This run uses the ASAP7 PDK with modified .lib files. The gates' delay, capacitance and power values were changed, so the results differ from those of the original ASAP7. The other PDK files (.lef, .gds, wire RC) are unchanged.

**src/rtl/pkt_sched_pkg.sv**
```systemverilog
// Shared types and constants for the packet stream scheduler.
// Imported by the scheduler top and its round-robin arbiter.
package pkt_sched_pkg;

  typedef enum logic [2:0] {
    S_IDLE,
    S_ARB,
    S_LAUNCH,
    S_WAIT_TX,
    S_GAP,
    S_DONE
  } sched_state_t;

  typedef struct packed {
    logic [31:0] src_ip;
    logic [31:0] dst_ip;
    logic [15:0] src_port;
    logic [15:0] dst_port;
    logic [15:0] pkt_len;
    logic        ipv6;
    logic [15:0] pkt_count;
  } flow_desc_t;

  localparam int          MIN_GAP_DEF     = 2;
  localparam logic [95:0] IPV6_PREFIX_DEF =
    96'hFD00_0000_0000_0000_0000_0000;

  // Gap counter load value: the final gap cycle is counted separately.
  function automatic logic [15:0] gap_load(
    input logic [15:0] req,
    input logic [15:0] floor
  );
    return ((req < floor) ? floor : req) - 16'd1;
  endfunction

endpackage

```
**src/rtl/rr_arbiter.sv**
```systemverilog
// Combinational round-robin pick: first requester after last_grant.
// The parent registers grant_idx.
module rr_arbiter #(
  parameter int N = 4
) (
  input  logic [N-1:0]         req,
  input  logic [$clog2(N)-1:0] last_grant,
  output logic [$clog2(N)-1:0] grant_idx,
  output logic                 grant_valid
);

  localparam int IW = $clog2(N);

  always_comb begin
    int j;
    j           = 0;
    grant_idx   = '0;
    grant_valid = 1'b0;
    for (int k = 1; k <= N; k++) begin
      j = int'(last_grant) + k;
      if (j >= N) j = j - N;
      if (!grant_valid && req[j]) begin
        grant_valid = 1'b1;
        grant_idx   = IW'(j);
      end
    end
  end

endmodule

```
**src/rtl/pkt_stream_scheduler.sv**
```systemverilog
// Round-robin packet scheduler driving a single-packet UDP generator
// across a set of programmed flow descriptors.
module pkt_stream_scheduler
  import pkt_sched_pkg::*;
#(
  parameter int          NUM_STREAMS = 4,
  parameter int          TX_TIMEOUT  = 1024,
  parameter int          MIN_GAP     = MIN_GAP_DEF,
  parameter logic [95:0] IPV6_PREFIX = IPV6_PREFIX_DEF
) (
  input  logic                           clk,
  input  logic                           reset,
  input  logic                           start,
  input  logic                           abort,
  input  logic                           cfg_wr_en,
  input  logic [$clog2(NUM_STREAMS)-1:0] cfg_wr_idx,
  input  logic [31:0]                    cfg_src_ip,
  input  logic [31:0]                    cfg_dst_ip,
  input  logic [15:0]                    cfg_src_port,
  input  logic [15:0]                    cfg_dst_port,
  input  logic [15:0]                    cfg_pkt_len,
  input  logic                           cfg_ipv6,
  input  logic [15:0]                    cfg_pkt_count,
  input  logic [15:0]                    gap_cycles,
  output logic                           gen_enable,
  output logic [31:0]                    gen_src_ip,
  output logic [31:0]                    gen_dst_ip,
  output logic [15:0]                    gen_src_port,
  output logic [15:0]                    gen_dst_port,
  output logic [15:0]                    gen_packet_length,
  output logic                           gen_ipv6_mode,
  output logic [127:0]                   gen_src_ipv6,
  output logic [127:0]                   gen_dst_ipv6,
  input  logic                           mon_tvalid,
  input  logic                           mon_tready,
  input  logic                           mon_tlast,
  output logic                           busy,
  output logic                           done,
  output logic                           tx_err,
  output logic [$clog2(NUM_STREAMS)-1:0] cur_stream,
  output logic [31:0]                    total_sent
);

  localparam int IW = $clog2(NUM_STREAMS);
  localparam int TW = $clog2(TX_TIMEOUT + 1);

  sched_state_t state, state_next;

  flow_desc_t  desc      [NUM_STREAMS];
  logic [15:0] remaining [NUM_STREAMS];

  logic [NUM_STREAMS-1:0] req;
  logic [IW-1:0]          last_grant;
  logic [IW-1:0]          arb_idx;
  logic                   arb_valid;
  logic [TW-1:0]          tcnt;
  logic [15:0]            gap_cnt;

  logic ld_run, grant, launch;
  logic tx_ok, tx_to, gap_dec, done_set;
  logic wr_ok, pkt_end;

  assign wr_ok   = cfg_wr_en && (state == S_IDLE);
  assign pkt_end = mon_tvalid && mon_tready && mon_tlast;
  assign busy    = (state != S_IDLE);

  always_comb begin
    for (int i = 0; i < NUM_STREAMS; i++) begin
      req[i] = |remaining[i];
    end
  end

  rr_arbiter #(
    .N (NUM_STREAMS)
  ) u_arb (
    .req         (req),
    .last_grant  (last_grant),
    .grant_idx   (arb_idx),
    .grant_valid (arb_valid)
  );

  always_ff @(posedge clk) begin
    if (reset) state <= S_IDLE;
    else       state <= state_next;
  end

  always_comb begin
    state_next = state;
    ld_run     = 1'b0;
    grant      = 1'b0;
    launch     = 1'b0;
    tx_ok      = 1'b0;
    tx_to      = 1'b0;
    gap_dec    = 1'b0;
    done_set   = 1'b0;
    if (abort) begin
      state_next = S_IDLE;
    end else begin
      unique case (state)
        S_IDLE: begin
          if (start) begin
            ld_run     = 1'b1;
            state_next = S_ARB;
          end
        end
        S_ARB: begin
          grant      = arb_valid;
          state_next = arb_valid ? S_LAUNCH : S_DONE;
        end
        S_LAUNCH: begin
          launch     = 1'b1;
          state_next = S_WAIT_TX;
        end
        S_WAIT_TX: begin
          if (pkt_end) begin
            tx_ok      = 1'b1;
            state_next = S_GAP;
          end else if (tcnt == TW'(TX_TIMEOUT - 1)) begin
            tx_to      = 1'b1;
            state_next = S_GAP;
          end
        end
        S_GAP: begin
          // Last gap cycle also arbitrates, so enable-low time equals the gap.
          if (gap_cnt <= 16'd1) begin
            grant      = arb_valid;
            state_next = arb_valid ? S_LAUNCH : S_DONE;
          end else begin
            gap_dec = 1'b1;
          end
        end
        S_DONE: begin
          done_set   = 1'b1;
          state_next = S_IDLE;
        end
        default: state_next = S_IDLE;
      endcase
    end
  end

  always_ff @(posedge clk) begin
    if (reset) begin
      for (int i = 0; i < NUM_STREAMS; i++) begin
        desc[i]      <= '0;
        remaining[i] <= '0;
      end
      last_grant        <= IW'(NUM_STREAMS - 1);
      cur_stream        <= '0;
      gen_enable        <= 1'b0;
      gen_src_ip        <= '0;
      gen_dst_ip        <= '0;
      gen_src_port      <= '0;
      gen_dst_port      <= '0;
      gen_packet_length <= '0;
      gen_ipv6_mode     <= 1'b0;
      gen_src_ipv6      <= '0;
      gen_dst_ipv6      <= '0;
      done              <= 1'b0;
      tx_err            <= 1'b0;
      total_sent        <= '0;
      tcnt              <= '0;
      gap_cnt           <= '0;
    end else begin
      done <= done_set;
      if (wr_ok && (int'(cfg_wr_idx) < NUM_STREAMS)) begin
        desc[cfg_wr_idx] <= '{
          src_ip:    cfg_src_ip,
          dst_ip:    cfg_dst_ip,
          src_port:  cfg_src_port,
          dst_port:  cfg_dst_port,
          pkt_len:   cfg_pkt_len,
          ipv6:      cfg_ipv6,
          pkt_count: cfg_pkt_count
        };
      end
      if (abort) begin
        gen_enable <= 1'b0;
        for (int i = 0; i < NUM_STREAMS; i++) begin
          remaining[i] <= '0;
        end
      end else begin
        if (ld_run) begin
          // A same-cycle write lands first, so use its count directly.
          for (int i = 0; i < NUM_STREAMS; i++) begin
            if (wr_ok && (int'(cfg_wr_idx) == i))
              remaining[i] <= cfg_pkt_count;
            else
              remaining[i] <= desc[i].pkt_count;
          end
          total_sent <= '0;
          tx_err     <= 1'b0;
        end
        if (grant) begin
          cur_stream <= arb_idx;
          last_grant <= arb_idx;
        end
        if (launch) begin
          gen_src_ip        <= desc[cur_stream].src_ip;
          gen_dst_ip        <= desc[cur_stream].dst_ip;
          gen_src_port      <= desc[cur_stream].src_port;
          gen_dst_port      <= desc[cur_stream].dst_port;
          gen_packet_length <= desc[cur_stream].pkt_len;
          gen_ipv6_mode     <= desc[cur_stream].ipv6;
          gen_src_ipv6      <= {IPV6_PREFIX, desc[cur_stream].src_ip};
          gen_dst_ipv6      <= {IPV6_PREFIX, desc[cur_stream].dst_ip};
          gen_enable        <= 1'b1;
          tcnt              <= '0;
        end
        if (state == S_WAIT_TX) begin
          tcnt <= tcnt + TW'(1);
        end
        if (tx_ok || tx_to) begin
          gen_enable <= 1'b0;
          gap_cnt    <= gap_load(gap_cycles, 16'(MIN_GAP));
          if (remaining[cur_stream] != 16'd0)
            remaining[cur_stream] <= remaining[cur_stream] - 16'd1;
        end
        if (tx_ok) total_sent <= total_sent + 32'd1;
        if (tx_to) tx_err     <= 1'b1;
        if (gap_dec) gap_cnt  <= gap_cnt - 16'd1;
      end
    end
  end

endmodule

```
**config.mk**
```make
export PLATFORM = asap7
export DESIGN_NAME = pkt_stream_scheduler
export DESIGN_NICKNAME = d
export VERILOG_FILES = /design/src/rtl/pkt_sched_pkg.sv /design/src/rtl/rr_arbiter.sv /design/src/rtl/pkt_stream_scheduler.sv
export SDC_FILE = /design/constraint.sdc
export NUM_CORES = 1
export LEC_CHECK = 0
export BUFFER_PORTS_ARGS = -buffer_cell BUFx4_ASAP7_75t_R
export CAP_MARGIN = 10
export CELL_PAD_IN_SITES_DETAIL_PLACEMENT = 0
export CELL_PAD_IN_SITES_GLOBAL_PLACEMENT = 1
export CORE_MARGIN = 1.2
export CORE_UTILIZATION = 46
export CORNER = TC
export DETAILED_ROUTE_END_ITERATION = 10
export GPL_ROUTABILITY_DRIVEN = 0
export HOLD_SLACK_MARGIN = 10.0
export MAX_ROUTING_LAYER = M5
export PLACE_DENSITY_LB_ADDON = 0.1
export SLEW_MARGIN = 10
export SYNTH_ARGS = -nofsm -noshare
export SYNTH_HDL_FRONTEND = slang
export SYNTH_HIERARCHICAL = 1
export SYNTH_MINIMUM_KEEP_SIZE = 0
export SYNTH_SLANG_ARGS = --single-unit
export TC_NLDM_LIB_FILES = /design/modified/asap7sc7p5t_AO_RVT_TT_nldm_211120.lib /design/modified/asap7sc7p5t_INVBUF_RVT_TT_nldm_220122.lib /design/modified/asap7sc7p5t_OA_RVT_TT_nldm_211120.lib /design/modified/asap7sc7p5t_SIMPLE_RVT_TT_nldm_211120.lib /design/modified/asap7sc7p5t_SEQ_RVT_TT_nldm_220123.lib
```
**constraint.sdc**
```tcl
# times in ps, capacitances in fF
create_clock -name clk -period 495 [get_ports clk]
set_input_delay 74.25 -clock clk [delete_from_list [all_inputs] [get_ports clk]]
set_output_delay 74.25 -clock clk [all_outputs]
set_load 0.5 [all_outputs]
```
**asap7_excerpts/config.mk**
```make
# From asap7/config.mk (excerpt)
# A value set with ?= is a default, which the design's own settings replace.
export DONT_USE_CELLS          = *x1p*_ASAP7* *xp*_ASAP7*
export DONT_USE_CELLS          += SDF* ICG*
export MIN_ROUTING_LAYER       ?= M2
export MIN_CLK_ROUTING_LAYER   ?= M4
export MAX_ROUTING_LAYER       ?= M7
```
**asap7_excerpts/tech.lef**
```lef
# From asap7/lef/asap7_tech_1x_201209.lef (excerpt)
LAYER M1
  TYPE ROUTING ;
  DIRECTION VERTICAL ;
  PITCH 0.036 ;
  WIDTH 0.018 ;
END M1
LAYER M2
  TYPE ROUTING ;
  DIRECTION HORIZONTAL ;
  WIDTH 0.018 ;
  PITCH 0.045 0.036 ;
END M2
LAYER M3
  TYPE ROUTING ;
  DIRECTION VERTICAL ;
  PITCH 0.036 ;
  WIDTH 0.018 ;
END M3
LAYER M4
  TYPE ROUTING ;
  DIRECTION HORIZONTAL ;
  PITCH 0.048 ;
  WIDTH 0.024 ;
END M4
LAYER M5
  TYPE ROUTING ;
  DIRECTION VERTICAL ;
  PITCH 0.048 ;
  WIDTH 0.024 ;
END M5
LAYER M6
  TYPE ROUTING ;
  DIRECTION HORIZONTAL ;
  PITCH 0.064 ;
  WIDTH 0.032 ;
END M6
LAYER M7
  TYPE ROUTING ;
  DIRECTION VERTICAL ;
  PITCH 0.064 ;
  WIDTH 0.032 ;
  TYPE ROUTING ;
  DIRECTION VERTICAL ;
END M7
# From asap7/lef/asap7sc7p5t_28_R_1x_220121a.lef (excerpt)
SITE asap7sc7p5t
  CLASS CORE ;
  SIZE 0.054 BY 0.270 ;
END asap7sc7p5t
```
**asap7_excerpts/setRC.tcl**
```tcl
# From asap7/setRC.tcl (excerpt)
# kohm/um and fF/um, for estimates until the routed wires are extracted.
set_layer_rc -layer M2 -resistance 4.62311E-02 -capacitance 1.84542E-01
set_layer_rc -layer M3 -resistance 3.63251E-02 -capacitance 1.53955E-01
set_layer_rc -layer M4 -resistance 2.03083E-02 -capacitance 1.89434E-01
set_layer_rc -layer M5 -resistance 1.93005E-02 -capacitance 1.71593E-01
set_layer_rc -layer M6 -resistance 1.18619E-02 -capacitance 1.76146E-01
set_layer_rc -layer M7 -resistance 1.25311E-02 -capacitance 1.47030E-01
set_wire_rc -signal -resistance 3.23151E-02 -capacitance 1.73323E-01
set_wire_rc -clock -resistance 5.13971E-02 -capacitance 1.44549E-01
```
**asap7_excerpts/modified/cells.lib**
```liberty
/* modified .lib: these are not the original PDK's values */
/* Excerpt of the modified library that the flow read. It holds, for a selection of cell families,
   the type with the most total area after synthesis of run 1. Some cells of the worst setup path
   after synthesis of run 1 are included. Some of that path's arcs have their delay table, with only
   the index points near the path's slews and loads. Where several tables fit an arc's edges, the
   slowest sets its delay; tables that set no delay on this path are left out. Further tables are
   examples, with their first few index points only. Units and nominal conditions, the same in each
   file, are given once. Other cells, attributes and tables are omitted. */
/* /design/modified/asap7sc7p5t_AO_RVT_TT_nldm_211120.lib (modified) */
library (asap7sc7p5t_AO_RVT_TT_nldm_211120) {
  delay_model : table_lookup;
  capacitive_load_unit (1,ff);
  leakage_power_unit : "1pW";
  time_unit : "1ps";
  voltage_unit : "1V";
  nom_voltage : 0.7;
  lu_table_template (delay_template_7x7_x1) {
    variable_1 : input_net_transition;
    variable_2 : total_output_net_capacitance;
  }
  cell (AO211x2_ASAP7_75t_R) {
    area : 0.23328;
    leakage_power () {
      value : 279.77;
    }
    pin (Y) {
      direction : output;
      function : "(A1 * A2) + (B) + (C)";
      timing () {
        related_pin : "B";
        timing_sense : positive_unate;
        timing_type : combinational;
        when : "(A1 * !A2 * !C)";
        cell_rise (delay_template_7x7_x1) {
          index_1 ("5, 10, 20");
          index_2 ("1.44, 2.88");
          values ( \
            "21.462, 24.9074", \
            "23.0497, 26.4869", \
            "26.2493, 29.6809" \
          );
        }
      }
    }
    pin (A1) {
      direction : input;
      capacitance : 1.12177;
    }
    pin (A2) {
      direction : input;
      capacitance : 1.05696;
    }
    pin (B) {
      direction : input;
      capacitance : 1.01697;
    }
    pin (C) {
      direction : input;
      capacitance : 1.06624;
    }
  }
}
/* /design/modified/asap7sc7p5t_INVBUF_RVT_TT_nldm_220122.lib (modified) */
library (asap7sc7p5t_INVBUF_RVT_TT_nldm_211120) {
  lu_table_template (delay_template_7x7_x1) {
    variable_1 : input_net_transition;
    variable_2 : total_output_net_capacitance;
  }
  cell (BUFx2_ASAP7_75t_R) {
    area : 0.0729;
    leakage_power () {
      value : 154.161;
    }
    pin (Y) {
      direction : output;
      function : "A";
      timing () {
        related_pin : "A";
        timing_sense : positive_unate;
        timing_type : combinational;
        cell_rise (delay_template_7x7_x1) {
          index_1 ("20, 40, 80");
          index_2 ("2.88, 5.76");
          values ( \
            "26.0253, 32.1658", \
            "31.6608, 37.8654", \
            "39.2578, 45.5073" \
          );
        }
      }
    }
    pin (A) {
      direction : input;
      capacitance : 0.603735;
    }
  }
  cell (INVx1_ASAP7_75t_R) {
    area : 0.04374;
    leakage_power () {
      value : 64.9717;
    }
    pin (Y) {
      direction : output;
      function : "!A";
      timing () {
        related_pin : "A";
        timing_sense : negative_unate;
        timing_type : combinational;
        cell_rise (delay_template_7x7_x1) {
          index_1 ("5, 10, 20");
          index_2 ("0.72, 1.44");
          values ( \
            "6.35458, 9.05395", \
            "8.00341, 10.6866", \
            "10.6657, 14.0471" \
          );
        }
      }
    }
    pin (A) {
      direction : input;
      capacitance : 0.570334;
    }
  }
}
/* /design/modified/asap7sc7p5t_OA_RVT_TT_nldm_211120.lib (modified) */
library (asap7sc7p5t_OA_RVT_TT_nldm_211120) {
  lu_table_template (delay_template_7x7_x1) {
    variable_1 : input_net_transition;
    variable_2 : total_output_net_capacitance;
  }
  power_lut_template (power_template_7x7_x1) {
    variable_1 : input_transition_time;
    variable_2 : total_output_net_capacitance;
  }
  cell (OA211x2_ASAP7_75t_R) {
    area : 0.11664;
    pin (Y) {
      direction : output;
      function : "(A1 * B * C) + (A2 * B * C)";
      timing () {
        related_pin : "A1";
        timing_sense : positive_unate;
        timing_type : combinational;
        cell_rise (delay_template_7x7_x1) {
          index_1 ("10, 20, 40");
          index_2 ("1.44, 2.88");
          values ( \
            "20.8577, 24.0124", \
            "23.1869, 26.3301", \
            "27.5471, 30.7031" \
          );
        }
      }
    }
    pin (A1) {
      direction : input;
      capacitance : 0.468568;
    }
    pin (A2) {
      direction : input;
      capacitance : 0.496232;
    }
    pin (B) {
      direction : input;
      capacitance : 0.37806;
    }
    pin (C) {
      direction : input;
      capacitance : 0.388276;
    }
  }
  cell (OAI21x1_ASAP7_75t_R) {
    area : 0.11664;
    leakage_power () {
      value : 173.705;
    }
    pin (Y) {
      direction : output;
      function : "(!A1 * !A2) + (!B)";
      internal_power () {
        related_pin : "B";
        when : "(!A1 * A2)";
        rise_power (power_template_7x7_x1) {
          index_1 ("5, 10");
          index_2 ("0.72, 1.44");
          values ( \
            "0.289014, 0.292118", \
            "0.280595, 0.286217" \
          );
        }
      }
    }
    pin (A1) {
      direction : input;
      capacitance : 1.0679;
    }
    pin (A2) {
      direction : input;
      capacitance : 0.914397;
    }
    pin (B) {
      direction : input;
      capacitance : 1.20066;
    }
  }
}
/* /design/modified/asap7sc7p5t_SIMPLE_RVT_TT_nldm_211120.lib (modified) */
library (asap7sc7p5t_SIMPLE_RVT_TT_nldm_211120) {
  lu_table_template (delay_template_7x7_x1) {
    variable_1 : input_net_transition;
    variable_2 : total_output_net_capacitance;
  }
  power_lut_template (power_template_7x7_x1) {
    variable_1 : input_transition_time;
    variable_2 : total_output_net_capacitance;
  }
  cell (AND3x1_ASAP7_75t_R) {
    area : 0.08748;
    leakage_power () {
      value : 92.6992;
    }
    pin (Y) {
      direction : output;
      function : "(A * B * C)";
    }
    pin (A) {
      direction : input;
      capacitance : 0.595653;
    }
    pin (B) {
      direction : input;
      capacitance : 0.558545;
    }
    pin (C) {
      direction : input;
      capacitance : 0.557813;
    }
  }
  cell (AND4x1_ASAP7_75t_R) {
    area : 0.10206;
    pin (Y) {
      direction : output;
      function : "(A * B * C * D)";
      timing () {
        related_pin : "A";
        timing_sense : positive_unate;
        timing_type : combinational;
        cell_rise (delay_template_7x7_x1) {
          index_1 ("10, 20, 40");
          index_2 ("0.72, 1.44, 2.88");
          values ( \
            "27.8239, 32.0386, 39.0582", \
            "30.4712, 34.6457, 41.6934", \
            "35.699, 39.9369, 46.9899" \
          );
        }
      }
    }
    pin (A) {
      direction : input;
      capacitance : 0.600566;
    }
    pin (B) {
      direction : input;
      capacitance : 0.558046;
    }
    pin (C) {
      direction : input;
      capacitance : 0.554797;
    }
    pin (D) {
      direction : input;
      capacitance : 0.573457;
    }
  }
  cell (MAJx2_ASAP7_75t_R) {
    area : 0.13122;
    leakage_power () {
      value : 224.171;
    }
    pin (Y) {
      direction : output;
      function : "(A * B) + (A * C) + (B * C)";
      timing () {
        related_pin : "A";
        timing_sense : positive_unate;
        timing_type : combinational;
        cell_rise (delay_template_7x7_x1) {
          index_1 ("5, 10, 20");
          index_2 ("1.44, 2.88, 5.76");
          values ( \
            "19.1897, 22.5949, 28.3766", \
            "20.496, 23.8944, 29.6758", \
            "23.3604, 26.7455, 32.5262" \
          );
        }
      }
    }
    pin (A) {
      direction : input;
      capacitance : 0.73507;
    }
    pin (B) {
      direction : input;
      capacitance : 1.38708;
    }
    pin (C) {
      direction : input;
      capacitance : 1.17958;
    }
  }
  cell (NAND2x1_ASAP7_75t_R) {
    area : 0.08748;
    leakage_power () {
      value : 82.112;
    }
    pin (Y) {
      direction : output;
      function : "(!A) + (!B)";
      timing () {
        related_pin : "A";
        timing_sense : negative_unate;
        timing_type : combinational;
        cell_rise (delay_template_7x7_x1) {
          index_1 ("5, 10");
          index_2 ("0.72, 1.44, 2.88");
          values ( \
            "7.36774, 9.47232, 13.5772", \
            "8.58567, 10.7593, 14.8505" \
          );
        }
      }
    }
    pin (A) {
      direction : input;
      capacitance : 1.22783;
    }
    pin (B) {
      direction : input;
      capacitance : 1.22801;
    }
  }
  cell (NOR2x1_ASAP7_75t_R) {
    area : 0.08748;
    leakage_power () {
      value : 84.5247;
    }
    pin (Y) {
      direction : output;
      function : "(!A * !B)";
      timing () {
        related_pin : "A";
        timing_sense : negative_unate;
        timing_type : combinational;
        cell_rise (delay_template_7x7_x1) {
          index_1 ("5, 10");
          index_2 ("0.72, 1.44, 2.88");
          values ( \
            "6.55228, 8.53302, 12.4351", \
            "7.6138, 9.61018, 13.5326" \
          );
        }
      }
    }
    pin (A) {
      direction : input;
      capacitance : 0.971319;
    }
    pin (B) {
      direction : input;
      capacitance : 0.986665;
    }
  }
  cell (OR3x1_ASAP7_75t_R) {
    area : 0.08748;
    leakage_power () {
      value : 163.986;
    }
    pin (Y) {
      direction : output;
      function : "(A) + (B) + (C)";
      timing () {
        related_pin : "A";
        timing_sense : positive_unate;
        timing_type : combinational;
        cell_rise (delay_template_7x7_x1) {
          index_1 ("5, 10, 20");
          index_2 ("0.72, 1.44, 2.88");
          values ( \
            "9.44634, 11.6191, 15.7483", \
            "10.6361, 12.8048, 16.9405", \
            "12.6773, 14.8513, 18.9915" \
          );
        }
      }
      internal_power () {
        related_pin : "C";
        rise_power (power_template_7x7_x1) {
          index_1 ("5, 10, 20");
          index_2 ("0.72, 1.44");
          values ( \
            "0.0666529, 0.0694416", \
            "0.0641954, 0.0669323", \
            "0.0616375, 0.0637775" \
          );
        }
      }
    }
    pin (A) {
      direction : input;
      capacitance : 0.567849;
    }
    pin (B) {
      direction : input;
      capacitance : 0.53094;
    }
    pin (C) {
      direction : input;
      capacitance : 0.531214;
    }
  }
  cell (TIELOx1_ASAP7_75t_R) {
    area : 0.04374;
    leakage_power () {
      value : 2.46683;
    }
    pin (L) {
      direction : output;
      function : "0";
    }
  }
  cell (XNOR2x2_ASAP7_75t_R) {
    area : 0.16038;
    leakage_power () {
      value : 224.71;
    }
    pin (Y) {
      direction : output;
      function : "(A * B) + (!A * !B)";
      timing () {
        related_pin : "A";
        timing_sense : positive_unate;
        timing_type : combinational;
        when : "B";
        cell_rise (delay_template_7x7_x1) {
          index_1 ("5, 10");
          index_2 ("1.44, 2.88");
          values ( \
            "18.769, 21.9366", \
            "19.7586, 22.9258" \
          );
        }
      }
    }
    pin (A) {
      direction : input;
      capacitance : 1.15746;
    }
    pin (B) {
      direction : input;
      capacitance : 1.11901;
    }
  }
}
/* /design/modified/asap7sc7p5t_SEQ_RVT_TT_nldm_220123.lib (modified) */
library (asap7sc7p5t_SEQ_RVT_TT_nldm_220123) {
  lu_table_template (delay_template_7x7) {
    variable_1 : input_net_transition;
    variable_2 : total_output_net_capacitance;
  }
  power_lut_template (passive_power_template_7x1) {
    variable_1 : input_transition_time;
  }
  cell (DFFHQNx1_ASAP7_75t_R) {
    area : 0.2916;
    leakage_power () {
      value : 291.766;
    }
    pin (QN) {
      direction : output;
      function : "IQN";
      timing () {
        related_pin : "CLK";
        timing_sense : non_unate;
        timing_type : rising_edge;
        cell_rise (delay_template_7x7) {
          index_1 ("5, 10, 20");
          index_2 ("1.44, 2.88, 5.76");
          values ( \
            "42.9596, 49.5468, 60.5921", \
            "44.3965, 50.9851, 62.0289", \
            "47.102, 53.6899, 64.7346" \
          );
        }
      }
    }
    pin (CLK) {
      direction : input;
      capacitance : 0.640894;
      internal_power () {
        when : "(!D * !QN)";
        fall_power (passive_power_template_7x1) {
          index_1 ("5, 10, 20");
          values ( \
            "0.413163, 0.410692, 0.406444" \
          );
        }
      }
    }
    pin (D) {
      direction : input;
      capacitance : 0.75441;
    }
    ff (IQN,IQNN) {
      clocked_on : "CLK";
      next_state : "!D";
    }
  }
}
```
(results with the modified .lib)
[After elaboration in Yosys (flattened, before gate mapping)]
Memory sizes are Yosys's and may differ from the RTL's. A register that Yosys moved wholly into a read port is not among the register bits.
Index checks and enable logic that the tools add are counted.
W data, S select, Z words.
Word-level totals
  bits in registers: 248
  RAM bits: 580
  bits of input ports: 155
  output and inout port bits: 407
  logic and storage cells: 237
  memories kept: 2
Memories
  desc: depth 4, bits a word 129, rd ports 5, clocked after Yosys merged registers in 1, wr ports 4, line pkt_stream_scheduler.sv:49  | flow_desc_t desc [NUM_STREAMS];
  remaining: depth 4, bits a word 16, rd ports 5, clocked after Yosys merged registers in 1, wr ports 4, line pkt_stream_scheduler.sv:50  | logic [15:0] remaining [NUM_STREAMS];
Cells by class
  $add $sub $neg: 13
  magnitude comparators: 10
  eq/ne operators: 12
  multiplexer cells: 133
  bitwise operators: 13
  reduce and logical (&&, ||, !) cells: 37
Operators with widths (count)
  $mux W16: 16
  $mux W32: 6
  $mux W129: 1
  $reduce_or A129 Y1: 1
  $ge A32 B4 Y1 const B: 4
  $lt A32 B4 Y1 const B: 4
  $sub A32 B4 Y32 const B: 4
  $mux W1: 87
  $reduce_or A16 Y1: 5
  $sub A16 B1 Y16 const B: 3
  $add A32 B1 Y32 const B: 1
  $mux W11: 2
  $mux W2: 10
  $le A16 B1 Y1 const B: 1
  $lt A16 B2 Y1 const B: 1
  $reduce_bool A16 Y1: 1
  $mux W3: 5
  $pmux W3 S5: 1
  $or A1 B1 Y1: 12
  $reduce_and A2 Y1: 6
  $add A11 B1 Y11 const B: 1
  $eq A11 B10 Y1 const B: 1
  $logic_and A1 B1 Y1: 10
  $bmux W1 S2: 4
  other kinds (21): 31

[Depth between registers and ports, before layout]
Gate-level depths: netlist of run 1.
  word-level depth: 22
  depth in mapped cells: 12

[Hierarchy]
The synthesis of run 1 kept the hierarchy.
Modules (own cells, without submodules)
  pkt_stream_scheduler: instances 1, cells each 4690, area an instance 577.149 um^2, seq. area each 223.074 um^2
  rr_arbiter: instances 1, cells each 16, area an instance 1.371 um^2, seq. area each 0.000 um^2

[Worst setup path after synthesis of run 1]
OpenSTA, ideal clock, no wires.
  kind: register -> register
  start: reg with a tool-made name
  end: mem remaining[2][14]
  setup time: 16.3 ps
  arrival time: 342.1 ps
  setup slack: 136.6 ps
  cell stages (with the launch flop): 10
  buffers on the path: 2
  period minus slack after synthesis: 358.4 ps
  path through: DFFHQNx1 > BUFx2 > AND2x2 > AO211x2 > AND4x1 > AND4x2 > AND4x2 > BUFx3 > OA211x2 > AO211x2
RTL lines (line)
  to (decl): pkt_stream_scheduler.sv:50

[Use of the excerpt's cells after synthesis of run 1]
Cells by type
  DFFHQNx1: count 765, area of all instances 223.074 um^2
  OR3x1: count 681, area of all instances 59.574 um^2
  OAI21x1: count 499, area of all instances 58.203 um^2
  BUFx2: count 750, area of all instances 54.675 um^2
  OA211x2: count 412, area of all instances 48.056 um^2
  NAND2x1: count 426, area of all instances 37.266 um^2
  INVx1: count 490, area of all instances 21.433 um^2
  AO211x2: count 35, area of all instances 8.165 um^2
  AND3x1: count 88, area of all instances 7.698 um^2
  NOR2x1: count 63, area of all instances 5.511 um^2
  XNOR2x2: count 27, area of all instances 4.330 um^2
  AND4x1: count 31, area of all instances 3.164 um^2
  MAJx2: count 1, area of all instances 0.131 um^2
  TIELOx1: count 1, area of all instances 0.044 um^2
  other types (28): count 437, area of all instances 47.195 um^2
  total: count 4706, area of all instances 578.520 um^2

[Cell delays on the worst setup path before layout of run 1]
OpenSTA, ideal clock, no wires.
Launch
  kind: register -> register
  launch clock arrival: 0.0 ps
Arc by arc
  DFFHQNx1: pins CLK to QN, edge in and out rise to rise, slew at the input 0.0 ps, fanout 4, output load 3.54 fF, cell delay 50.7 ps, output arrival 50.7 ps
  BUFx2: pins A to Y, edge in and out rise to rise, slew at the input 35.4 ps, fanout 10, output load 5.39 fF, cell delay 35.7 ps, output arrival 86.4 ps
  AND2x2: pins B to Y, edge in and out rise to rise, slew at the input 28.3 ps, fanout 2, output load 2.08 fF, cell delay 28.1 ps, output arrival 114.5 ps
  AO211x2: pins B to Y, edge in and out rise to rise, slew at the input 15.1 ps, fanout 2, output load 1.09 fF, cell delay 23.8 ps, output arrival 138.3 ps
  AND4x1: pins A to Y, edge in and out rise to rise, slew at the input 11.3 ps, fanout 3, output load 2.42 fF, cell delay 37.2 ps, output arrival 175.4 ps
  AND4x2: pins A to Y, edge in and out rise to rise, slew at the input 29.4 ps, fanout 4, output load 3.51 fF, cell delay 46.0 ps, output arrival 221.4 ps
  AND4x2: pins C to Y, edge in and out rise to rise, slew at the input 26.5 ps, fanout 6, output load 4.44 fF, cell delay 48.8 ps, output arrival 270.2 ps
  BUFx3: pins A to Y, edge in and out rise to rise, slew at the input 30.5 ps, fanout 10, output load 4.64 fF, cell delay 28.7 ps, output arrival 298.9 ps
  OA211x2: pins A1 to Y, edge in and out rise to rise, slew at the input 18.6 ps, fanout 1, output load 1.00 fF, cell delay 21.9 ps, output arrival 320.8 ps
  AO211x2: pins B to Y, edge in and out rise to rise, slew at the input 9.6 ps, fanout 1, output load 0.75 fF, cell delay 21.3 ps, output arrival 342.1 ps
End of the path
  arrival time: 342.1 ps
  data required time: 478.7 ps
  setup slack: 136.6 ps

(results with the modified .lib)
==> results of run 1 <==
cells in the final DEF (no fill, tap or decap), types with 4 or more instances in the layout:
cell / count
AND2x2_ASAP7_75t_R: 79
AND3x1_ASAP7_75t_R: 88
AND4x1_ASAP7_75t_R: 31
AND5x1_ASAP7_75t_R: 14
AO211x2_ASAP7_75t_R: 35
AO21x1_ASAP7_75t_R: 85
AO221x1_ASAP7_75t_R: 13
AO22x1_ASAP7_75t_R: 7
AO32x1_ASAP7_75t_R: 38
AOI211x1_ASAP7_75t_R: 21
AOI21x1_ASAP7_75t_R: 23
BUFx10_ASAP7_75t_R: 10
BUFx16f_ASAP7_75t_R: 45
BUFx2_ASAP7_75t_R: 154
BUFx3_ASAP7_75t_R: 24
BUFx4_ASAP7_75t_R: 384
BUFx6f_ASAP7_75t_R: 43
BUFx8_ASAP7_75t_R: 5
DFFHQNx1_ASAP7_75t_R: 763
INVx1_ASAP7_75t_R: 489
INVx4_ASAP7_75t_R: 10
INVx6_ASAP7_75t_R: 4
NAND2x1_ASAP7_75t_R: 426
NOR2x1_ASAP7_75t_R: 63
NOR3x1_ASAP7_75t_R: 6
OA211x2_ASAP7_75t_R: 412
OA21x2_ASAP7_75t_R: 41
OAI21x1_ASAP7_75t_R: 499
OAI22x1_ASAP7_75t_R: 8
OR2x2_ASAP7_75t_R: 19
OR3x1_ASAP7_75t_R: 681
OR4x1_ASAP7_75t_R: 41
OR5x1_ASAP7_75t_R: 12
TIELOx1_ASAP7_75t_R: 178
XNOR2x2_ASAP7_75t_R: 27
XOR2x2_ASAP7_75t_R: 4
where the power goes:
part           switching (mW)  internal (mW)  total [mW]
Combinational           0.356          0.205       0.562
Clock                   0.830          0.728        1.56
Sequential             0.0224           1.35        1.38
layer usage:
metal  routed length [um]  vias to the layer above  track usage (%)
M1                      -                    15648                -
M2                   5990                    22758            29.07
M3                   6707                     2314            22.56
M4                   1266                      398            2.748
M5                    387                        0            1.950
M6                      0                        0                -
M7                      0                        -                -
logic make-up after synthesis:
kind of cell | Yosys count | share of synthesized area (%)
xor gates and xnor gates | 31 | 0.8594
other | 1 | 0.007561
and+or+nand+nor | 1467 | 22.64
adders and majority gates | 1 | 0.02268
buffers and inverters | 1252 | 13.36
DFF | 765 | 38.56
AOI/OAI and AO/OA | 1189 | 24.55
worst max-delay path by stage:
stage              start                         end  slack (ps)
2_1_floorplan  flip-flop  remaining[2][14]$_DFFE_PP_         137
3_3_place_gp   flip-flop   remaining[1][1]$_DFFE_PP_          53
3_5_place_dp   flip-flop   remaining[1][1]$_DFFE_PP_          49
4_1_cts        flip-flop   remaining[1][1]$_DFFE_PP_          47
5_1_grt        flip-flop   remaining[1][1]$_DFFE_PP_          30
6_report       flip-flop   remaining[1][1]$_DFFE_PP_          37
worst max-delay path, stage by stage, from the launching register on:
cell and delay (ps):
DFFHQNx3_ASAP7_75t_R 65, INVx3_ASAP7_75t_R 31, BUFx6f_ASAP7_75t_R 38, AO211x2_ASAP7_75t_R 33, AND4x1_ASAP7_75t_R 52, AND2x2_ASAP7_75t_R 39
AND4x2_ASAP7_75t_R 75, BUFx3_ASAP7_75t_R 54, OA211x2_ASAP7_75t_R 28, OR3x1_ASAP7_75t_R 12
final cells by class:
cell class / count / share of cell area [%]
Multi-Input combinational cell: 2688 / 44.84
Sequential cell: 765 / 35.98
Timing Repair Buffer: 606 / 9.766
Inverter: 492 / 3.484
Clock buffer: 63 / 2.760
Tap cell: 326 / 1.533
Tie cell: 178 / 1.255
Clock inverter: 17 / 0.3808
through the flow:
step / std cells / cell area (um2)
3_3_place_gp: 4898 / 588.2
4_1_cts: 5129 / 618.7
5_1_grt: 5135 / 620.2
6_report: 5135 / 620.2
3_5_place_dp: 4898 / 588.2
2_1_floorplan: 4883 / 586.3
synthesized netlist by cell type (8+ instances only):
library cell / instances / area, um2
AND3x1_ASAP7_75t_R: 88 / 7.698
AO221x1_ASAP7_75t_R: 13 / 1.895
NAND2x1_ASAP7_75t_R: 426 / 37.27
AO211x2_ASAP7_75t_R: 35 / 8.165
OR5x1_ASAP7_75t_R: 12 / 1.400
INVx1_ASAP7_75t_R: 490 / 21.43
OR4x1_ASAP7_75t_R: 41 / 4.184
AND4x1_ASAP7_75t_R: 31 / 3.164
AO32x1_ASAP7_75t_R: 38 / 4.432
NOR2x1_ASAP7_75t_R: 63 / 5.511
OR3x1_ASAP7_75t_R: 681 / 59.57
DFFHQNx1_ASAP7_75t_R: 765 / 223.1
OAI22x1_ASAP7_75t_R: 8 / 1.166
OAI21x1_ASAP7_75t_R: 499 / 58.20
OR2x2_ASAP7_75t_R: 19 / 1.662
AOI21x1_ASAP7_75t_R: 23 / 2.683
BUFx2_ASAP7_75t_R: 750 / 54.68
XNOR2x2_ASAP7_75t_R: 27 / 4.330
AOI211x1_ASAP7_75t_R: 21 / 3.674
AND2x2_ASAP7_75t_R: 79 / 6.911
OA211x2_ASAP7_75t_R: 412 / 48.06
OA21x2_ASAP7_75t_R: 41 / 4.184
AO21x1_ASAP7_75t_R: 85 / 7.436
AND5x1_ASAP7_75t_R: 14 / 1.633
sequential cells by signal (all words and copies together), names as in the netlist, named ones only:
signal and count:
last_grant 2, done 1, gen_enable 1, total_sent 32
tx_err 1, tcnt 11, gen_src_port 16, desc 516
gen_src_ipv6 2, remaining 64, gen_dst_ipv6 1, gap_cnt 16
gen_ipv6_mode 1, gen_dst_ip 31, gen_packet_length 16, state 3
cur_stream 2, gen_src_ip 31, gen_dst_port 16
==> results_dict.tcl, run 1 <==
set metrics [dict create \
    cap_viol_max_count 0 \
    finalSetupTns_ps 0 \
    grt_max_degree 202 \
    path_class "flip-flop to flip-flop" \
    core-area_um2 1241 \
    post_cts.repair.setup_buffers 0 \
    tritoncts "done" \
    wl_mm 14.35 \
    sequential_cell_area_um2 223.1 \
    post-dp-hpwl_mm 8.860 \
    power-per-cell-area_nw_per_um2 5639 \
    timing.hold.worst_path_depth 3 \
    synth.lib_cells_used.distinct 42 \
    worstPathMaxFanout 23 \
    final-max-slew-violation-count 0 \
    min_period_over_period_pct 92.48 \
    num_ports 562 \
    power.ir.vdd_worst_mv 3.634 \
    root_buffer "BUFx8_ASAP7_75t_R" \
    fp.dieW_um 37.86 \
    startpoint_kind_of_the_worst_setup_timing_path "flip-flop" \
    yosys_warnings 33 \
    num_vias 41118 \
    fmax_ghz 2.184 \
    globalRouteOverflowTotal 0 \
    final_nets 4930 \
    postCtsResizedCells 0 \
    run_status "finished clean" \
    p_leak_nw 781.9 \
    synth-async-reset-ratio_pct 0 \
    vias_per_cell 8.007 \
    synth_area_um2 578.5 \
    ctsHtreeMaxLevel 2 \
    ys_ff_latch 765 \
    rows 130 \
    hold_path.startpoint "reset" \
    grt_pass1_wl_mm 21.17 \
    tightestPinTransition_ps 280.6 \
    rr_endpoint "remaining[1][1]$_DFFE_PP_" \
    drtPass1Iterations 4 \
    insertion_delay_ps 110 \
    dp_worst_setup_slack_ps 49.42 \
    cp.arrival_ps 555 \
    reg2reg_slack_ps 37 \
    multi_input_area_um2 278.1 \
    initial_utilization_pct 46.60 \
    die_height_um 37.86 \
    postSynthCellCount 4706 \
    final.setup_skew_ps 12.55 \
    fin_util_pct 49.96 \
    maximum_buffer_depth_of_the_clock_tree 3 \
    synth_area_per_cell_um2 0.1229 \
    p_total_mw 3.497 \
    worst_hold_slack_ps 15.96 \
    fillers 6465 \
    final_layout_size_suffix_gt1_share_pct 27.45 \
    timing_hold_violations_final 0 \
    cts_buffers 44 \
    cts-hold-fix-buffers 151 \
    yosysSeqAreaShare_pct 38.56 \
    worst_ep_required_time_ps 592 \
    number_of_drc_violations_after_detailed_routing_iteration_0 1074 \
    setup-violations-final 0 \
    hold_end "total_sent[16]$_SDFFE_PP0P_" \
    num_antenna_cells 0 \
    fin_crit_ps 457.8 \
    hold_path_class "primary input to flip-flop" \
    route.detailed.wl_per_inst_um 2.795 \
    grt_util_all_layers_pct 15.03 \
    grt_setup_unrepaired "no" \
    ys_dominant_reg_cell "DFFHQNx1_ASAP7_75t_R" \
    route.detailed.drc 0 \
    area_growth_from_synthesis_to_layout_pct 7.203 \
    port_buffers 383 \
    antenna_left 0 \
    path_clk_slew_ps 26 \
    fp.dieArea_um2 1434 \
    worst_slack_ps 37.21 \
    setup.worst_path.end_class "flip-flop" \
    slew_headroom_pct 12.31 \
    via_count_of_the_first_global_routing_pass 36490 \
    numClockSinks 765 \
    r2r.worst_path.cells 9 \
]
(Power assumes the default switching activity.)
==> run 2, diff against run 1 <==
--- a/config.mk
+++ b/config.mk
@@ -9,7 +9,7 @@
 export CAP_MARGIN = 10
 export CELL_PAD_IN_SITES_DETAIL_PLACEMENT = 0
 export CELL_PAD_IN_SITES_GLOBAL_PLACEMENT = 1
-export CORE_MARGIN = 1.2
+export CORE_MARGIN = 2.5
 export CORE_UTILIZATION = 46
 export CORNER = TC
 export DETAILED_ROUTE_END_ITERATION = 10
(results with the modified .lib)
==> run 2 against run 1 <==
  * Sequential share of layout area fell by 0.25 points
  * Worst hold slack better by 3.3 ps
  * Critical path depth down 1
  * Highest routed layer unchanged
  * Non-clock buffer count is 66 higher
  * Utilization increased by 0.28 points
  * Combinational power increased by 2%
  * Sequential power about the same
  * Setup slack better by 1.4 ps
  * Power is 1.1% higher
==> results_dict.tcl, run 2 (synthesis results as in run 1) <==
set metrics [dict create \
    top_register "desc" \
    number_of_drc_violations_after_detailed_routing_iteration_0 1192 \
    worst_ep_required_time_ps 593 \
    critical_path.slowest_cell "BUFx3_ASAP7_75t_R" \
    timing.hold.worst_path_depth 3 \
    post-dp-hpwl_mm 9.738 \
    fp.dieW_um 40.46 \
    rows 130 \
    route.detailed.wl_per_inst_um 2.955 \
    slew_headroom_pct 9.027 \
    run_status "finished clean" \
    dp_cells 4905 \
    maximum_buffer_depth_of_the_clock_tree 3 \
    via_count_of_the_first_global_routing_pass 36391 \
    hold_path_class "primary input to flip-flop" \
    die_height_um 40.46 \
    cp.arrival_ps 554 \
    port_buffers 383 \
    drtPass1Iterations 4 \
    hold_end "desc[1][14]$_SDFFCE_PN0P_" \
    grt_pass1_wl_mm 22.26 \
    p_leak_nw 786.7 \
    detailed_place.area_um2 588.5 \
    fp.dieArea_um2 1637 \
    grt_util_all_layers_pct 14.02 \
    kind_of_cell_adding_the_most_delay_to_the_critical_path "buffers and inverters" \
    timing_hold_violations_final 0 \
    finalSetupTns_ps 0 \
    wl_mm 15.37 \
    final-instance-count-excl-fill 5200 \
    power.ir.vdd_worst_mv 4.247 \
    setup.worst_path.end_class "flip-flop" \
    num_ports 562 \
    insertion_delay_ps 113 \
    final_layout_size_suffix_gt1_share_pct 28.42 \
    antenna_left 0 \
    root_buffer "BUFx8_ASAP7_75t_R" \
    cts_buffers 44 \
    largest_reg_flops 516 \
    rr_endpoint "gen_src_ip[10]$_SDFFE_PP0P_" \
    num_antenna_cells 0 \
    hold_path.startpoint "cfg_pkt_count[14]" \
    cell_by_cell_listing_of_the_critical_path "BUFx6f > BUFx3 > BUFx6f > BUFx24 > NAND2x1 > OA211x2 > OR3x1 > OA211x2" \
    final.setup_skew_ps 15.16 \
    min_period_over_period_pct 92.19 \
    final_cell_area_um2 624.6 \
    vias_per_cell 7.969 \
    cap_viol_max_count 0 \
    layout_common_cells "DFFHQNx1_ASAP7_75t_R, OR3x1_ASAP7_75t_R, OAI21x1_ASAP7_75t_R, INVx1_ASAP7_75t_R, NAND2x1_ASAP7_75t_R" \
    grt_setup_unrepaired "no" \
    final_nets 4996 \
    grt_max_degree 162 \
    tightestPinTransition_ps 291.1 \
    fmax_ghz 2.191 \
    path_class "flip-flop to flip-flop" \
    timing.critical_path.buf_inv 4 \
    area_growth_from_synthesis_to_layout_pct 7.961 \
    tritoncts "done" \
    power-per-cell-area_nw_per_um2 5663 \
    path_clk_slew_ps 22 \
    num_vias 41437 \
    postCtsResizedCells 0 \
    numClockSinks 765 \
    mostFrequentLayoutCell "DFFHQNx1_ASAP7_75t_R" \
    largest_registers "desc x516, remaining x64, total_sent x32" \
    final-max-slew-violation-count 0 \
    reg2reg_slack_ps 39 \
    worstPathMaxFanout 60 \
    globalRouteOverflowTotal 0 \
    p_total_mw 3.537 \
    startpoint_kind_of_the_worst_setup_timing_path "flip-flop" \
    fin_crit_ps 456.3 \
    worst_path_largest_cell_delay_ps 97 \
    ctsHtreeMaxLevel 2 \
    core-area_um2 1243 \
    initial_utilization_pct 46.53 \
    route.detailed.drc 0 \
    setup-violations-final 0 \
    r2r.worst_path.cells 8 \
]
==> run 2: changes by cell type in the layout (fill, tap and decap cells not counted), sizes merged <==
cell,previous run,this run
INV,506,504
CKINVDC,3,2
BUF,669,737
==> run 2: where the power goes <==
| group | switching, mW | internal [mW] |
|---|---|---|
| combinational | 0.363 | 0.210 |
| clock | 0.832 | 0.754 |
| sequential | 0.0228 | 1.36 |
| total | 1.22 | 2.32 |
==> run 2: worst min-delay path: cells and delay by family <==
kind | cells | cell delay (ps)
buffers and inverters | 2 | 44
AOI/OAI and AO/OA | 1 | 26
==> run 2: worst max path at each step <==
stage                     startpoint                     endpoint  slack, ps  cells after the start
after CTS                  flip-flop   remaining[1][14]$_DFFE_PP_         56                      8
after floorplan            flip-flop   remaining[2][14]$_DFFE_PP_        137                      9
after global routing       flip-flop  gen_src_ip[10]$_SDFFE_PP0P_         23                      8
after detailed placement   flip-flop    remaining[1][5]$_DFFE_PP_         60                      8
after global placement     flip-flop    remaining[1][5]$_DFFE_PP_         67                      8
final                      flip-flop  gen_src_ip[10]$_SDFFE_PP0P_         39                      8
==> run 2: per-layer routing <==
metal	up-vias	routed length (um)	GRT usage, %	part of all wire (%)
M7	-	0	-	0
M1	15779	-	-	-
M5	0	558	2.082	3.6
M6	0	0	-	0
M2	23000	6150	25.47	40
M3	2216	7278	21.83	47
M4	442	1379	2.903	9.0
==> run 2: metrics by stage <==
stage	utilization (%)	setup WS, ps	hold WS [ps]
after detailed placement	47.33	60.40	47.28
after global routing	50.23	23.21	10.62
final	50.23	38.65	19.30
after floorplan	-	136.6	45.89
after global placement	47.33	66.85	47.41
after CTS	50.16	55.75	10.10
==> run 2: layout make-up <==
| cell class | count | area (um2) |
|---|---|---|
| Timing Repair Buffer | 672 | 64.82 |
| Sequential cell | 765 | 223.1 |
| Tie cell | 178 | 7.786 |
| Clock inverter | 14 | 1.895 |
| Inverter | 492 | 21.61 |
| Multi-Input combinational cell | 2688 | 278.1 |
| Fill cell | 6507 | 618.8 |
| Clock buffer | 65 | 17.71 |
| Tap cell | 326 | 9.506 |
==> run 2: timing repair <==
| action | in CTS | in global routing |
|---|---|---|
| setup buffers | 0 | 0 |
| hold buffers | 213 | 1 |
| endpoints found under the hold margin | 554 | 1 |
